==> src/rtl/rr_ring_arbiter.sv <==
// Round-robin arbiter with a one-hot ring priority pointer and per-grant quantum cap.
// Latency: req to gnt 1 cycle; one IDLE bubble between consecutive grants.
// Backpressure: en=0 blocks new grants only; an active grant runs to req drop or quantum.
// Optional: define RR_SEED_LOAD_EN to add seed_ld/seed/seed_err pointer seeding.
module rr_ring_arbiter #(
  parameter int N       = 4,
  parameter int QUANTUM = 8,
  parameter int IDW     = $clog2(N),
  parameter int CW      = (QUANTUM > 1) ? $clog2(QUANTUM) : 1
) (
  input  logic           clk,
  input  logic           rst_n,
  input  logic           en,
  input  logic [N-1:0]   req,
`ifdef RR_SEED_LOAD_EN
  input  logic           seed_ld,
  input  logic [N-1:0]   seed,
  output logic           seed_err,
`endif
  output logic [N-1:0]   gnt,
  output logic           gnt_valid,
  output logic [IDW-1:0] gnt_id,
  output logic [N-1:0]   ptr,
  output logic [CW-1:0]  hold_cnt
);

  localparam logic [0:0] IDLE  = 1'b0;
  localparam logic [0:0] GRANT = 1'b1;

  logic [0:0]     state;
  logic [IDW-1:0] ptr_id;
  logic [IDW-1:0] win_id;
  logic           win_found;
  logic           hold_last;
  logic           release_now;

  // Encode the one-hot pointer into the index where the scan starts.
  always_comb begin
    ptr_id = '0;
    for (int i = 0; i < N; i++) begin
      if (ptr[i]) ptr_id = IDW'(i);
    end
  end

  // Scan requests upward from the pointer, wrapping at N-1; first hit wins.
  always_comb begin
    int idx;
    idx       = 0;
    win_found = 1'b0;
    win_id    = '0;
    for (int k = 0; k < N; k++) begin
      idx = int'(ptr_id) + k;
      if (idx >= N) idx = idx - N;
      if (!win_found && req[idx]) begin
        win_found = 1'b1;
        win_id    = IDW'(idx);
      end
    end
  end

  // Grant ends when the owner drops its request or has used its full quantum.
  always_comb begin
    hold_last   = (hold_cnt == CW'(QUANTUM - 1));
    release_now = !req[gnt_id] || hold_last;
  end

`ifdef RR_SEED_LOAD_EN
  logic seed_onehot;

  // A valid seed has exactly one bit set.
  always_comb begin
    seed_onehot = (seed != '0) && ((seed & (seed - 1'b1)) == '0);
  end

  // Flag a bad seed load attempted in IDLE for a single cycle.
  always_ff @(posedge clk or negedge rst_n) begin
    if (!rst_n) seed_err <= 1'b0;
    else        seed_err <= (state == IDLE) && seed_ld && !seed_onehot;
  end
`endif

  // Arbitration FSM: issue grant from IDLE, hold or release in GRANT, rotate ptr on exit.
  always_ff @(posedge clk or negedge rst_n) begin
    if (!rst_n) begin
      state     <= IDLE;
      gnt       <= '0;
      gnt_valid <= 1'b0;
      gnt_id    <= '0;
      hold_cnt  <= '0;
      ptr       <= {{(N-1){1'b0}}, 1'b1};
    end else begin
      case (state)
        IDLE: begin
          if (en && win_found) begin
            state     <= GRANT;
            gnt       <= {{(N-1){1'b0}}, 1'b1} << win_id;
            gnt_valid <= 1'b1;
            gnt_id    <= win_id;
            hold_cnt  <= '0;
          end
`ifdef RR_SEED_LOAD_EN
          // Seeding takes effect next edge; this cycle's scan used the old ptr.
          if (seed_ld && seed_onehot) ptr <= seed;
`endif
        end
        default: begin
          if (release_now) begin
            state     <= IDLE;
            gnt       <= '0;
            gnt_valid <= 1'b0;
            gnt_id    <= '0;
            hold_cnt  <= '0;
            ptr       <= {gnt[N-2:0], gnt[N-1]};
          end else begin
            hold_cnt  <= hold_cnt + 1'b1;
          end
        end
      endcase
    end
  end

endmodule

==> config.mk <==
export PLATFORM = asap7
export DESIGN_NAME = rr_ring_arbiter
export DESIGN_NICKNAME = d
export VERILOG_FILES = /design/src/rtl/rr_ring_arbiter.sv
export SDC_FILE = /design/constraint.sdc
export NUM_CORES = 1
export LEC_CHECK = 0
export ABC_AREA = 0
export BUFFER_PORTS_ARGS = -buffer_cell BUFx2_ASAP7_75t_R
export CAP_MARGIN = 0
export CELL_PAD_IN_SITES_DETAIL_PLACEMENT = 1
export CELL_PAD_IN_SITES_GLOBAL_PLACEMENT = 1
export CORE_MARGIN = 3
export CORE_UTILIZATION = 43
export CORNER = WC
export CTS_CLUSTER_DIAMETER = 50
export DETAILED_ROUTE_END_ITERATION = 8
export PLACE_DENSITY_LB_ADDON = 0.1
export SETUP_SLACK_MARGIN = 15.0
export SLEW_MARGIN = 20
export SYNTH_ARGS = -nofsm -noshare
export SYNTH_HDL_FRONTEND = slang
export SYNTH_SLANG_ARGS = --single-unit
==> constraint.sdc <==
# times in ps, capacitances in fF
create_clock -name clk -period 490 [get_ports clk]
set_input_delay 0 -clock clk [delete_from_list [all_inputs] [get_ports clk]]
set_output_delay 0 -clock clk [all_outputs]
set_load 0.5 [all_outputs]
### After elaboration in Yosys (flattened, before gate mapping)

Index checks and enable logic that the tools add are counted.

| cells by class | value |
|---|---|
| add/sub/neg operators | 8 |
| order comparisons | 9 |
| eq/ne operators | 2 |
| shift operators | 1 |
| muxes and demuxes | 44 |
| reductions and logical operators | 12 |

Operator list:

| cell | number |
|---|---|
| $lt A32 B4 Y1 const B | 4 |
| $mux W32 | 4 |
| $mux W1 | 20 |
| $mux W2 | 9 |
| $mux W4 | 3 |
| $sub A3 B3 Y4 const B | 3 |
| $bmux W1 S2 | 5 |
| $ge A3 B3 Y1 const B | 3 |
| $mux W3 | 3 |
| $add A2 B2 Y3 const B | 2 |
| $logic_and A1 B1 Y1 | 4 |
| $logic_not A1 Y1 | 4 |
| $reduce_and A2 Y1 | 2 |
| $shl A1 B2 Y4 const A | 1 |
| $sub A2 B3 Y4 const B | 1 |
| $add A2 B1 Y3 const B | 1 |
| $add A3 B1 Y3 const B | 1 |
| $eq A3 B3 Y1 const B | 1 |
| $ge A2 B3 Y1 const B | 1 |
| $lt A2 B3 Y1 const B | 1 |
| $ne A2 B1 Y1 const B | 1 |
| $reduce_bool A2 Y1 | 1 |
| $logic_or A1 B1 Y1 | 1 |

| storage, ports and cells | value |
|---|---|
| flip-flop bits (word level) | 15 |
| input bits | 7 |
| word-level logic and storage cells | 82 |

### Logic depth before layout (Yosys ltp)

Gate-level depths: netlist of the first run.

| depth | value |
|---|---|
| depth in word-level cells | 21 |
| mapped depth | 8 |
| mapped depth without buffers | 6 |

### Least setup slack after synthesis of the first run

Ideal clock, no wire load.

| timing path | value |
|---|---|
| kind | register to register |
| start | register ptr[2] |
| end | register gnt[2] |
| data arrival time | 386.9 ps |
| setup slack | 70.1 ps |
| cell stages (with the launch flop) | 8 |
| path buffers | 1 |
| clock period less this slack | 419.9 ps |
| cell sequence | DFFASRHQNx1 -> NAND2x1 -> AO21x1 -> AO32x1 -> AO21x1 -> AO221x1 -> AO32x1 -> BUFx3 |

| between the ends | value |
|---|---|
| cells in the longest elaborated chain, start to end | 20 |
| elaborated cells between the ends (all ways) | 49 |
| those cells by class | add/sub: 7; order compare: 4; shift: 1; mux: 28; reduce/logical: 9 |

Ends and longest elaborated chain:

| what | RTL line | text |
|---|---|---|
| from (decl) | 23 | `output logic [N-1:0] ptr,` |
| from (signal assigned) | 90 | `ptr <= {{(N-1){1'b0}}, 1'b1};` |
| from (signal assigned) | 113 | `ptr <= {gnt[N-2:0], gnt[N-1]};` |
| $mux W2 (*) (2 in series) | 41 | `if (ptr[i]) ptr_id = IDW'(i);` |
| branches (longest 18 deep; another with $sub A3 B3 Y4) | n/a |  |
| to (signal assigned) | 96 | `gnt <= {{(N-1){1'b0}}, 1'b1} << win_id;` |
| to (decl) | 20 | `output logic [N-1:0] gnt,` |

Mark *: on every way between the ends. The select of a mux whose other input is x is not followed.
A chain may end at the register's enable or synchronous reset.

### Final worst setup path of the first run

| timing path | value |
|---|---|
| start | register ptr[2] |
| end | register gnt[1] |

The elaborated chain is that of the path after synthesis.

==> results.md, run 1 <==
* Number of placement rows at 20
* Final WL at 360 um
* Clock skew at 7.93 ps
* Min cycle time layout at 435 ps
* Share of cells above drive strength 1 at 0.323
* Critical Path Start Type: flip-flop
* Pre-antenna DRT Iters at 2
* Psw at 0.0796 mW
* Vias in the first global route at 1186
* Setup_tns at 0 ps
* GR Overflow Total at 0
* Setup Buffers After CTS at 0
* Worst EP arrival at 482 ps
* Via count at 1154
* Outcome: completed
* R2R setup slack at 55 ps
* Number of cells after detailed placement at 187
* FF-to-FF path depth at 6
* Clock Power Share at 0.085
* FMAX at 2300 MHz
* Flop pwr share at 0.318
* Num ports at 21
* Reg-to-reg endpoint: gnt[1]
* Cell accounting for the most synthesized area: DFFASRHQNx1
* Switch share at 0.425
* Crit-path max FO at 6
* ANT nets after route at 0
* HP Class: primary input to asynchronous set/reset pin
* Core area at 31.5 um2
* Cell repeated most along the worst path: AO21x1
* Slew at the pin with the worst max-slew slack at 106 ps
* Gpl congestion at 0.502
* Synth-to-Final Area Change at 23.4%
* H-tree Lvls at 1
* Reg clk slew, reported paths at 49 ps
* Sequential element share of the synthesized area at 0.385
* Critical Path RT at 537 ps
* Die Span X at 11.9 um
* Starting DRT DRC Count at 27
* R2R Path Start: ptr[2]
* Most common flop cell mapped by yosys: DFFASRHQNx1
* Setup CP Type: flip-flop to flip-flop
* Die footprint at 141 um2
* Clk root buf: BUFx2
* Number of setup violations in the final report at 0
* Max Slew Vio Count at 0
* Post-synth top area share at 0.385
* Post-synthesis cell count at 117
* Drt wl/cell at 1.85 um
* Cell leakage power at 161 nW
* CTS buffer count at 3
* CTS tree: built
* Pwr dens at 10300 nW/um2
* Max Cap Viol at 0
* Slew headroom at 0.669
* Ys async rst share at 1.00
* Synth Register Bits at 15
* Initial Utilization at 0.469
* Post-DP HPWL at 307 um
* Syn avg cell area at 0.126 um2
* CTS sink count at 15
* Yosys warns at 1
* Synth area leaders: DFFASRHQNx1 (39%), AO21x1 (7.7%), NAND2x1 (6.5%)
* CP peak stage delay at 132 ps
* Unique cell type count in the Yosys netlist at 25
* Pint at 0.107 mW
* Critical-path cell list: NAND2x1 > AO21x1 > AO32x1 > AO21x1 > AND3x1 > AO22x1
* ANT cells at 0
* Slowest CP cell: DFFASRHQNx1
* GRT Total Usage at 0.0317
* Synth cell count leaders: INVx1 (21), DFFASRHQNx1 (15), AO21x1 (13)
* Post-CTS sizing at 0
* Cts-stage hold buffer count at 4
* Global-route wire length before repair at 564 um
* Max Buffers Root-to-Sink at 2
* Final cell count without fillers at 195
* Worst Setup End Kind: flip-flop
* Most frequent cell after synthesis: INVx1
* Mapped Area at 14.8 um2
* Period Utilization, post-route at 0.889
* Largest net degree at the start of global routing at 16
* Residual DRC at 0
* Worst vdd ir at 4350 uV
* Via density per instance at 5.92
* Clock latency on the worst-skew pair at 67 ps
* # port buffers at 20
* Comb pwr share at 0.598
* Chip height at 11.9 um
* RSZ-0062 raised after global routing: false
* Final Hold Violating Endpoints at 0
* Nets at 163
## critical path, delay by kind of cell, from the launching register on
kind            cells  cell delay (ps)
compound gates      4              175
flops               1              132
simple gates        2              108
## layout make-up
cell class	count	area [um2]
fill	259	13.3
tap	40	1.17
sequential	15	5.69
inverter	21	0.919
multi-input combinational	75	7.65
timing repair buffer	25	1.82
clock inverter	1	0.0875
tie	15	0.656
clock buffer	3	0.219
## through the flow
step | hold WS (ps) | instance area (um2) | setup WS, ps | power (mW) | utilization
after detailed placement | 20.8 | 17.6 | 62.2 | 0.173 | 0.559
after floorplan | -42.8 | 15.4 | 70.1 | 0.147 | -
after global routing | 4.72 | 18.2 | 48.1 | 0.196 | 0.578
after global placement | 19.2 | 17.6 | 66.3 | 0.171 | 0.559
final | 2.54 | 18.2 | 54.6 | 0.187 | 0.578
after CTS | 2.96 | 18.2 | 59.0 | 0.189 | 0.578
## kinds of logic after synthesis
kind of cell / after synthesis / share of synthesized area
AO/OA/AOI/OAI: 40 / 0.305
buffers and inverters: 26 / 0.0929
AND/OR/NAND/NOR: 35 / 0.213
other: 1 / 0.00296
flip-flops: 15 / 0.385
## layer usage
metal,global-route usage,routed length (um),vias to the layer above
M2,0.0554,121,630
M4,0.0170,26,15
M6,0,0,0
M5,0.0108,15,0
M1,-,-,459
M7,0,0,-
M3,0.0703,196,50
## power groups by stage
stage / Sequential (mW) / Combinational (mW) / Clock, mW
2_1_floorplan: 0.0571 / 0.0895 / 0
3_3_place_gp: 0.0598 / 0.111 / 0
3_5_place_dp: 0.0602 / 0.112 / 0
4_1_cts: 0.0594 / 0.113 / 0.0160
5_1_grt: 0.0607 / 0.119 / 0.0169
6_report: 0.0595 / 0.112 / 0.0159
## registers in the layout, summed over array words and instances, names as in the netlist
name       count
ptr            4
state          1
gnt_valid      1
gnt_id         2
hold_cnt       3
gnt            4
## worst max path at each step
stage                       from      to  slack (ps)  cells after the start
final                     ptr[2]  gnt[1]          55                      6
after floorplan           ptr[2]  gnt[2]          70                      7
after CTS                 ptr[2]  gnt[1]          59                      6
after detailed placement  ptr[2]  gnt[3]          62                      6
after global placement    ptr[2]  gnt[1]          66                      6
after global routing      ptr[2]  gnt[1]          48                      6
## cells in the final DEF (no fill, tap or decap), types with 2 or more instances in the layout
cell	netlist	routed
OA211x2	5	5
OA21x2	8	8
AND2x2	3	3
NAND2x1	11	11
AND3x1	8	8
BUFx2	3	28
AO32x1	4	4
OR2x2	4	4
NOR2x1	5	5
AO21x1	13	13
OR3x1	2	2
TIEHIx1	1	15
DFFASRHQNx1	15	15
OAI21x1	2	2
AO22x1	3	3
INVx1	21	21
Note: power is estimated with default switching activity, not from simulation.
==> run 2: changes to the inputs <==
- CORE_UTILIZATION: 43 -> 39
==> results.md, run 2 (synthesis gave the netlist of run 1 again) <==
* Top Registers: gnt x4, ptr x4, hold_cnt x3
* ANT cells at 0 (unchanged)
* Vias in the first global route at 1146 (-3.4%)
* Clock skew at 5.05 ps (-2.88 ps)
* Nets at 163 (unchanged)
* Critical Path RT at 527 ps (-9 ps)
* Number of setup violations in the final report at 0 (unchanged)
* Die footprint at 148 um2 (+5.0%)
* CTS sink count at 15 (unchanged)
* HP Class: primary input to flip-flop
* Largest net degree at the start of global routing at 16 (unchanged)
* Critical Path Start Type: flip-flop
* Residual DRC at 0 (unchanged)
* Setup_tns at 0 ps (unchanged)
* Num ports at 21 (unchanged)
* # port buffers at 20 (unchanged)
* Max Slew Vio Count at 0 (unchanged)
* Post-DP HPWL at 301 um (-2.0%)
* H-tree Lvls at 1 (unchanged)
* Core area at 34.6 um2 (+9.9%)
* Clk root buf: BUFx2
* Worst Setup End Kind: flip-flop
* Gpl congestion at 0.480 (-4.4%)
* Worst Path Buf+Inv at 0 (unchanged)
* FMAX at 2320 MHz (+1.1%)
* Number of placement rows at 21 (+5.0%)
* CP peak stage delay at 130 ps (-2 ps)
* Share of cells above drive strength 1 at 0.323 (unchanged)
* Hold_ws at 7.87 ps (+5.33 ps)
* Max Buffers Root-to-Sink at 2 (unchanged)
* RSZ-0062 raised after global routing: false
* Setup CP Type: flip-flop to flip-flop
* Worst EP arrival at 468 ps (-14 ps)
* Worst vdd ir at 2070 uV (-52%)
* CP delay by family, top: compound AO/OA/AOI/OAI gates
* Cell leakage power at 164 nW (+1.8%)
* GR Overflow Total at 0 (unchanged)
* Starting DRT DRC Count at 42 (+56%)
* Final Hold Violating Endpoints at 0 (unchanged)
* M4 routed WL at 35 um (+35%)
* CTS buffer count at 3 (unchanged)
* Drt wl/cell at 1.82 um (-1.3%)
* Clock latency on the worst-skew pair at 64 ps (-4 ps)
* Slew headroom at 0.667 (-0.00109)
* Pre-antenna DRT Iters at 3 (+1)
* Critical-path cell list: NAND2x1 > AO21x1 > AO32x1 > AO21x1 > AO221x1 > AO32x1
* Dpl ws at 68.2 ps (+6.03 ps)
* Crit-path max FO at 6 (unchanged)
* Number of cells after detailed placement at 189 (+1.1%)
* Die Span X at 12.2 um (+2.5%)
* Final Util at 0.531 (-0.0468)
* Commonest non-fill, non-tap cells in the layout: BUFx2 (28), INVx1 (21), DFFASRHQNx1 (15), TIEHIx1 (15), AO21x1 (13)
* Chip height at 12.2 um (+2.5%)
* Setup Buffers After CTS at 0 (unchanged)
* WL M2 at 122 um (+0.83%)
* Slew at the pin with the worst max-slew slack at 106 ps (+0.348 ps)
* Final cell count without fillers at 197 (+1.0%)
* Final WL at 359 um (-0.28%)
* GRT Total Usage at 0.0296 (-0.00208)
* Period Utilization, post-route at 0.879 (-0.00955)
* Post-CTS sizing at 0 (unchanged)
* Cts-stage hold buffer count at 4 (unchanged)
* Reg clk slew, reported paths at 43 ps (-7 ps)
* ANT nets after route at 0 (unchanged)
* Min cycle time layout at 431 ps (-4.68 ps)
* Outcome: completed
* Initial Utilization at 0.426 (-0.0420)
* Via count at 1162 (+0.69%)
* Pwr dens at 10400 nW/um2 (+1.1%)
* Commonest non-fill, non-tap cell in the layout: BUFx2
* Max Cap Viol at 0 (unchanged)
* M3 wire len at 188 um (-4.1%)
* Slowest CP cell: DFFASRHQNx1
* Worst setup margin at 59.2 ps (+4.68 ps)
* Synth-to-Final Area Change at 24.6%
* Global-route wire length before repair at 569 um (+0.89%)
* CTS tree: built
* Via density per instance at 5.90 (-0.33%)
## run 2: cell count changes in the layout (fill, tap and decap cells not counted), sizes merged
cell	change
BUF	+1
INV	-1
## run 2: tightest hold or removal path, cell delays in order
cell and delay [ps]:
BUFx2 19, BUFx2 24, OAI21x1 16, AO32x1 40
## run 2: power by group
part           internal, mW  switching [mW]  total (mW)
clock network        0.0116         0.00919      0.0208
registers            0.0456          0.0138      0.0594
logic                0.0562          0.0546       0.111
total                 0.113          0.0776       0.191
## run 2: metrics by stage
step           total power, mW  area (um2)
5_1_grt                  0.202        18.4
2_1_floorplan            0.147        15.4
3_5_place_dp             0.172        17.7
4_1_cts                  0.193        18.4
6_report                 0.191        18.4
3_3_place_gp             0.171        17.7
## run 2: area by class of cell
type / count / area (um2)
fillers: 274 / 16.2
multi-input cells: 75 / 7.65
flip-flops and latches: 15 / 5.69
repair buffers: 25 / 1.82
well taps: 42 / 1.22
inverters: 21 / 0.919
tie cells: 15 / 0.656
clock buffers: 4 / 0.423
## run 2: worst paths after layout
check,start,to,slack [ps],cells after the start
min,en,hold_cnt[2],8,4
min reg2reg,gnt[0],ptr[1],104,2
max in group asynchronous,rst_n,ptr[0],418,4
max,ptr[2],gnt[2],59,6
min in group asynchronous,rst_n,gnt[3],9,4
max reg2reg,ptr[2],gnt[2],59,6
## run 2: metal layers
layer  share of wire  vias to the layer above  global-route usage
M3              0.52                       43              0.0645
M6                 0                        0                   0
M4             0.097                       16              0.0171
M1                 -                      459                   -
M2              0.34                      644              0.0543
M5             0.033                        0             0.00760
M7                 0                        -                   0
==> run 3: changes to the inputs <==
==> constraint.sdc (replaced) <==
# times in ps, capacitances in fF
create_clock -name clk -period 490 [get_ports clk]
set_input_delay 24.5 -clock clk [delete_from_list [all_inputs] [get_ports clk]]
set_output_delay 24.5 -clock clk [all_outputs]
set_load 0.5 [all_outputs]
==> results.md, run 3 (synthesis gave the netlist of run 1 again) <==
* Core area at 34.6 um2 (unchanged)
* Final WL at 355 um (-1.1%)
* Setup Buffers After CTS at 0 (unchanged)
* Gr busiest metal: M3
* M2 GRT Util at 0.0540 (-0.000230)
* Gpl congestion at 0.480 (unchanged)
* Period Utilization, post-route at 0.879 (about the same)
* RSZ-0062 raised after global routing: false
* CTS sink count at 15 (unchanged)
* Filler cells at 273 (-0.36%)
* Outcome: completed
* Reg-to-reg endpoint: gnt[2]
* Crit path to: gnt[2]
* R2R setup slack at 59 ps (about the same)
* Number of setup violations in the final report at 0 (unchanged)
* Min cycle time layout at 431 ps (-0.141 ps)
* FF-to-FF path depth at 6 (unchanged)
* ANT cells at 0 (unchanged)
* ANT nets after route at 0 (unchanged)
* Clk root buf: BUFx2
* Critical Path Start Type: flip-flop
* Critical Path RT at 528 ps (about the same)
* Die footprint at 148 um2 (unchanged)
* Max Slew Vio Count at 0 (unchanged)
* GRT Total Usage at 0.0292 (-0.000459)
* Commonest non-fill, non-tap cell in the layout: BUFx2
* GR Layer Usage M3 at 0.0628 (-0.00162)
* Critical path startpoint: ptr[2]
* CTS buffer count at 3 (unchanged)
* H-tree Lvls at 1 (unchanged)
* Worst vdd ir at 2070 uV (about the same)
* Placed Area at 17.7 um2 (unchanged)
* Worst Setup End Kind: flip-flop
* Via count at 1152 (-0.86%)
* Total Power at 0.191 mW (-0.14%)
* GR Overflow Total at 0 (unchanged)
* # port buffers at 20 (unchanged)
* Worst EP arrival at 468 ps (about the same)
* Largest net degree at the start of global routing at 16 (unchanged)
* Cell leakage power at 162 nW (-1.2%)
* Drt wl/cell at 1.82 um (about the same)
* CTS tree: built
* Setup_tns at 0 ps (unchanged)
* Hold_ws at 8.73 ps (+0.857 ps)
* HP Class: primary input to flip-flop
* Setup CP Type: flip-flop to flip-flop
* Die Span X at 12.2 um (unchanged)
* R2R Path Start: ptr[2]
* Residual DRC at 0 (unchanged)
* Pre-antenna DRT Iters at 2 (-1)
* Pwr dens at 10500 nW/um2 (+0.66%)
* Synth-to-Final Area Change at 23.6%
* Initial Utilization at 0.426 (unchanged)
* Clock skew at 5.26 ps (+0.215 ps)
* Slew at the pin with the worst max-slew slack at 106 ps (-0.379 ps)
* Design Area, Final at 18.2 um2 (-0.79%)
* Slew headroom at 0.669 (+0.00118)
* Vias in the first global route at 1136 (-0.87%)
* Chip height at 12.2 um (unchanged)
* Num ports at 21 (unchanged)
* Top Registers: gnt x4, ptr x4, hold_cnt x3
* Max Buffers Root-to-Sink at 2 (unchanged)
* Final Hold Violating Endpoints at 0 (unchanged)
* Number of placement rows at 21 (unchanged)
* M4 GRT Util at 0.0174 (+0.000267)
* Commonest non-fill, non-tap cells in the layout: BUFx2 (26), INVx1 (21), DFFASRHQNx1 (15), TIEHIx1 (15), AO21x1 (13)
* Nets at 161 (-1.2%)
* Max Cap Viol at 0 (unchanged)
* Post-DP HPWL at 301 um (unchanged)
* FMAX at 2320 MHz (about the same)
* Reg clk slew, reported paths at 42 ps (about the same)
* Clock latency on the worst-skew pair at 64 ps (about the same)
* Via density per instance at 5.91 (+0.16%)
* Global-route wire length before repair at 562 um (-1.2%)
* Crit-path max FO at 6 (unchanged)
* Starting DRT DRC Count at 36 (-14%)
* Share of cells above drive strength 1 at 0.314 (-0.00886)
## run 3: cell count changes in the layout (fill, tap and decap cells not counted), sizes merged
cell and change:
BUF -2
## run 3: metrics by stage
stage,instances,setup WS [ps],utilization
after floorplan,131,70.1,-
after CTS,195,63.7,0.527
final,195,59.4,0.527
after global routing,195,49.1,0.527
after global placement,189,73.8,0.511
after detailed placement,189,68.2,0.511
## run 3: repair_timing
action / CTS / global route
hold buffers: 2 / 0
gates resized for setup: 0 / 0
hold endpoints to repair: 15 / 0
## run 3: final cells by class
type                            instances  area, um2  share of cell area
Inverter                               21      0.919              0.0504
Tie cell                               15      0.656              0.0360
Sequential cell                        15       5.69               0.312
Tap cell                               42       1.22              0.0671
Timing Repair Buffer                   23       1.68              0.0919
Clock buffer                            4      0.423              0.0232
Multi-Input combinational cell         75       7.65               0.420
## run 3: worst min path at each step
stage | from | end | cells after the start
finish | en | hold_cnt[2] | 3
CTS | en | hold_cnt[2] | 3
floorplan | rst_n | ptr[0] | 0
detailed placement | rst_n | gnt[3] | 1
global placement | rst_n | gnt_valid | 1
global route | en | hold_cnt[2] | 3
## run 3: where the power goes
part / leakage, nW / switching (mW) / internal (mW)
combinational: 123 / 0.0546 / 0.0560
sequential: 32.4 / 0.0138 / 0.0456
clock: 7.07 / 0.00919 / 0.0116
## run 3: per-layer routing
layer / up-vias / wire length [um]
M7: - / 0
M6: 0 / 0
M5: 0 / 11
M4: 14 / 36
M3: 42 / 184
M2: 641 / 122
M1: 455 / -
## run 3: worst max-delay path: stages, from the launching register on
cell and delay, ps:
DFFASRHQNx1 130, NAND2x1 56, AO21x1 48, AO32x1 46, AO21x1 35, AO221x1 47, AO32x1 42
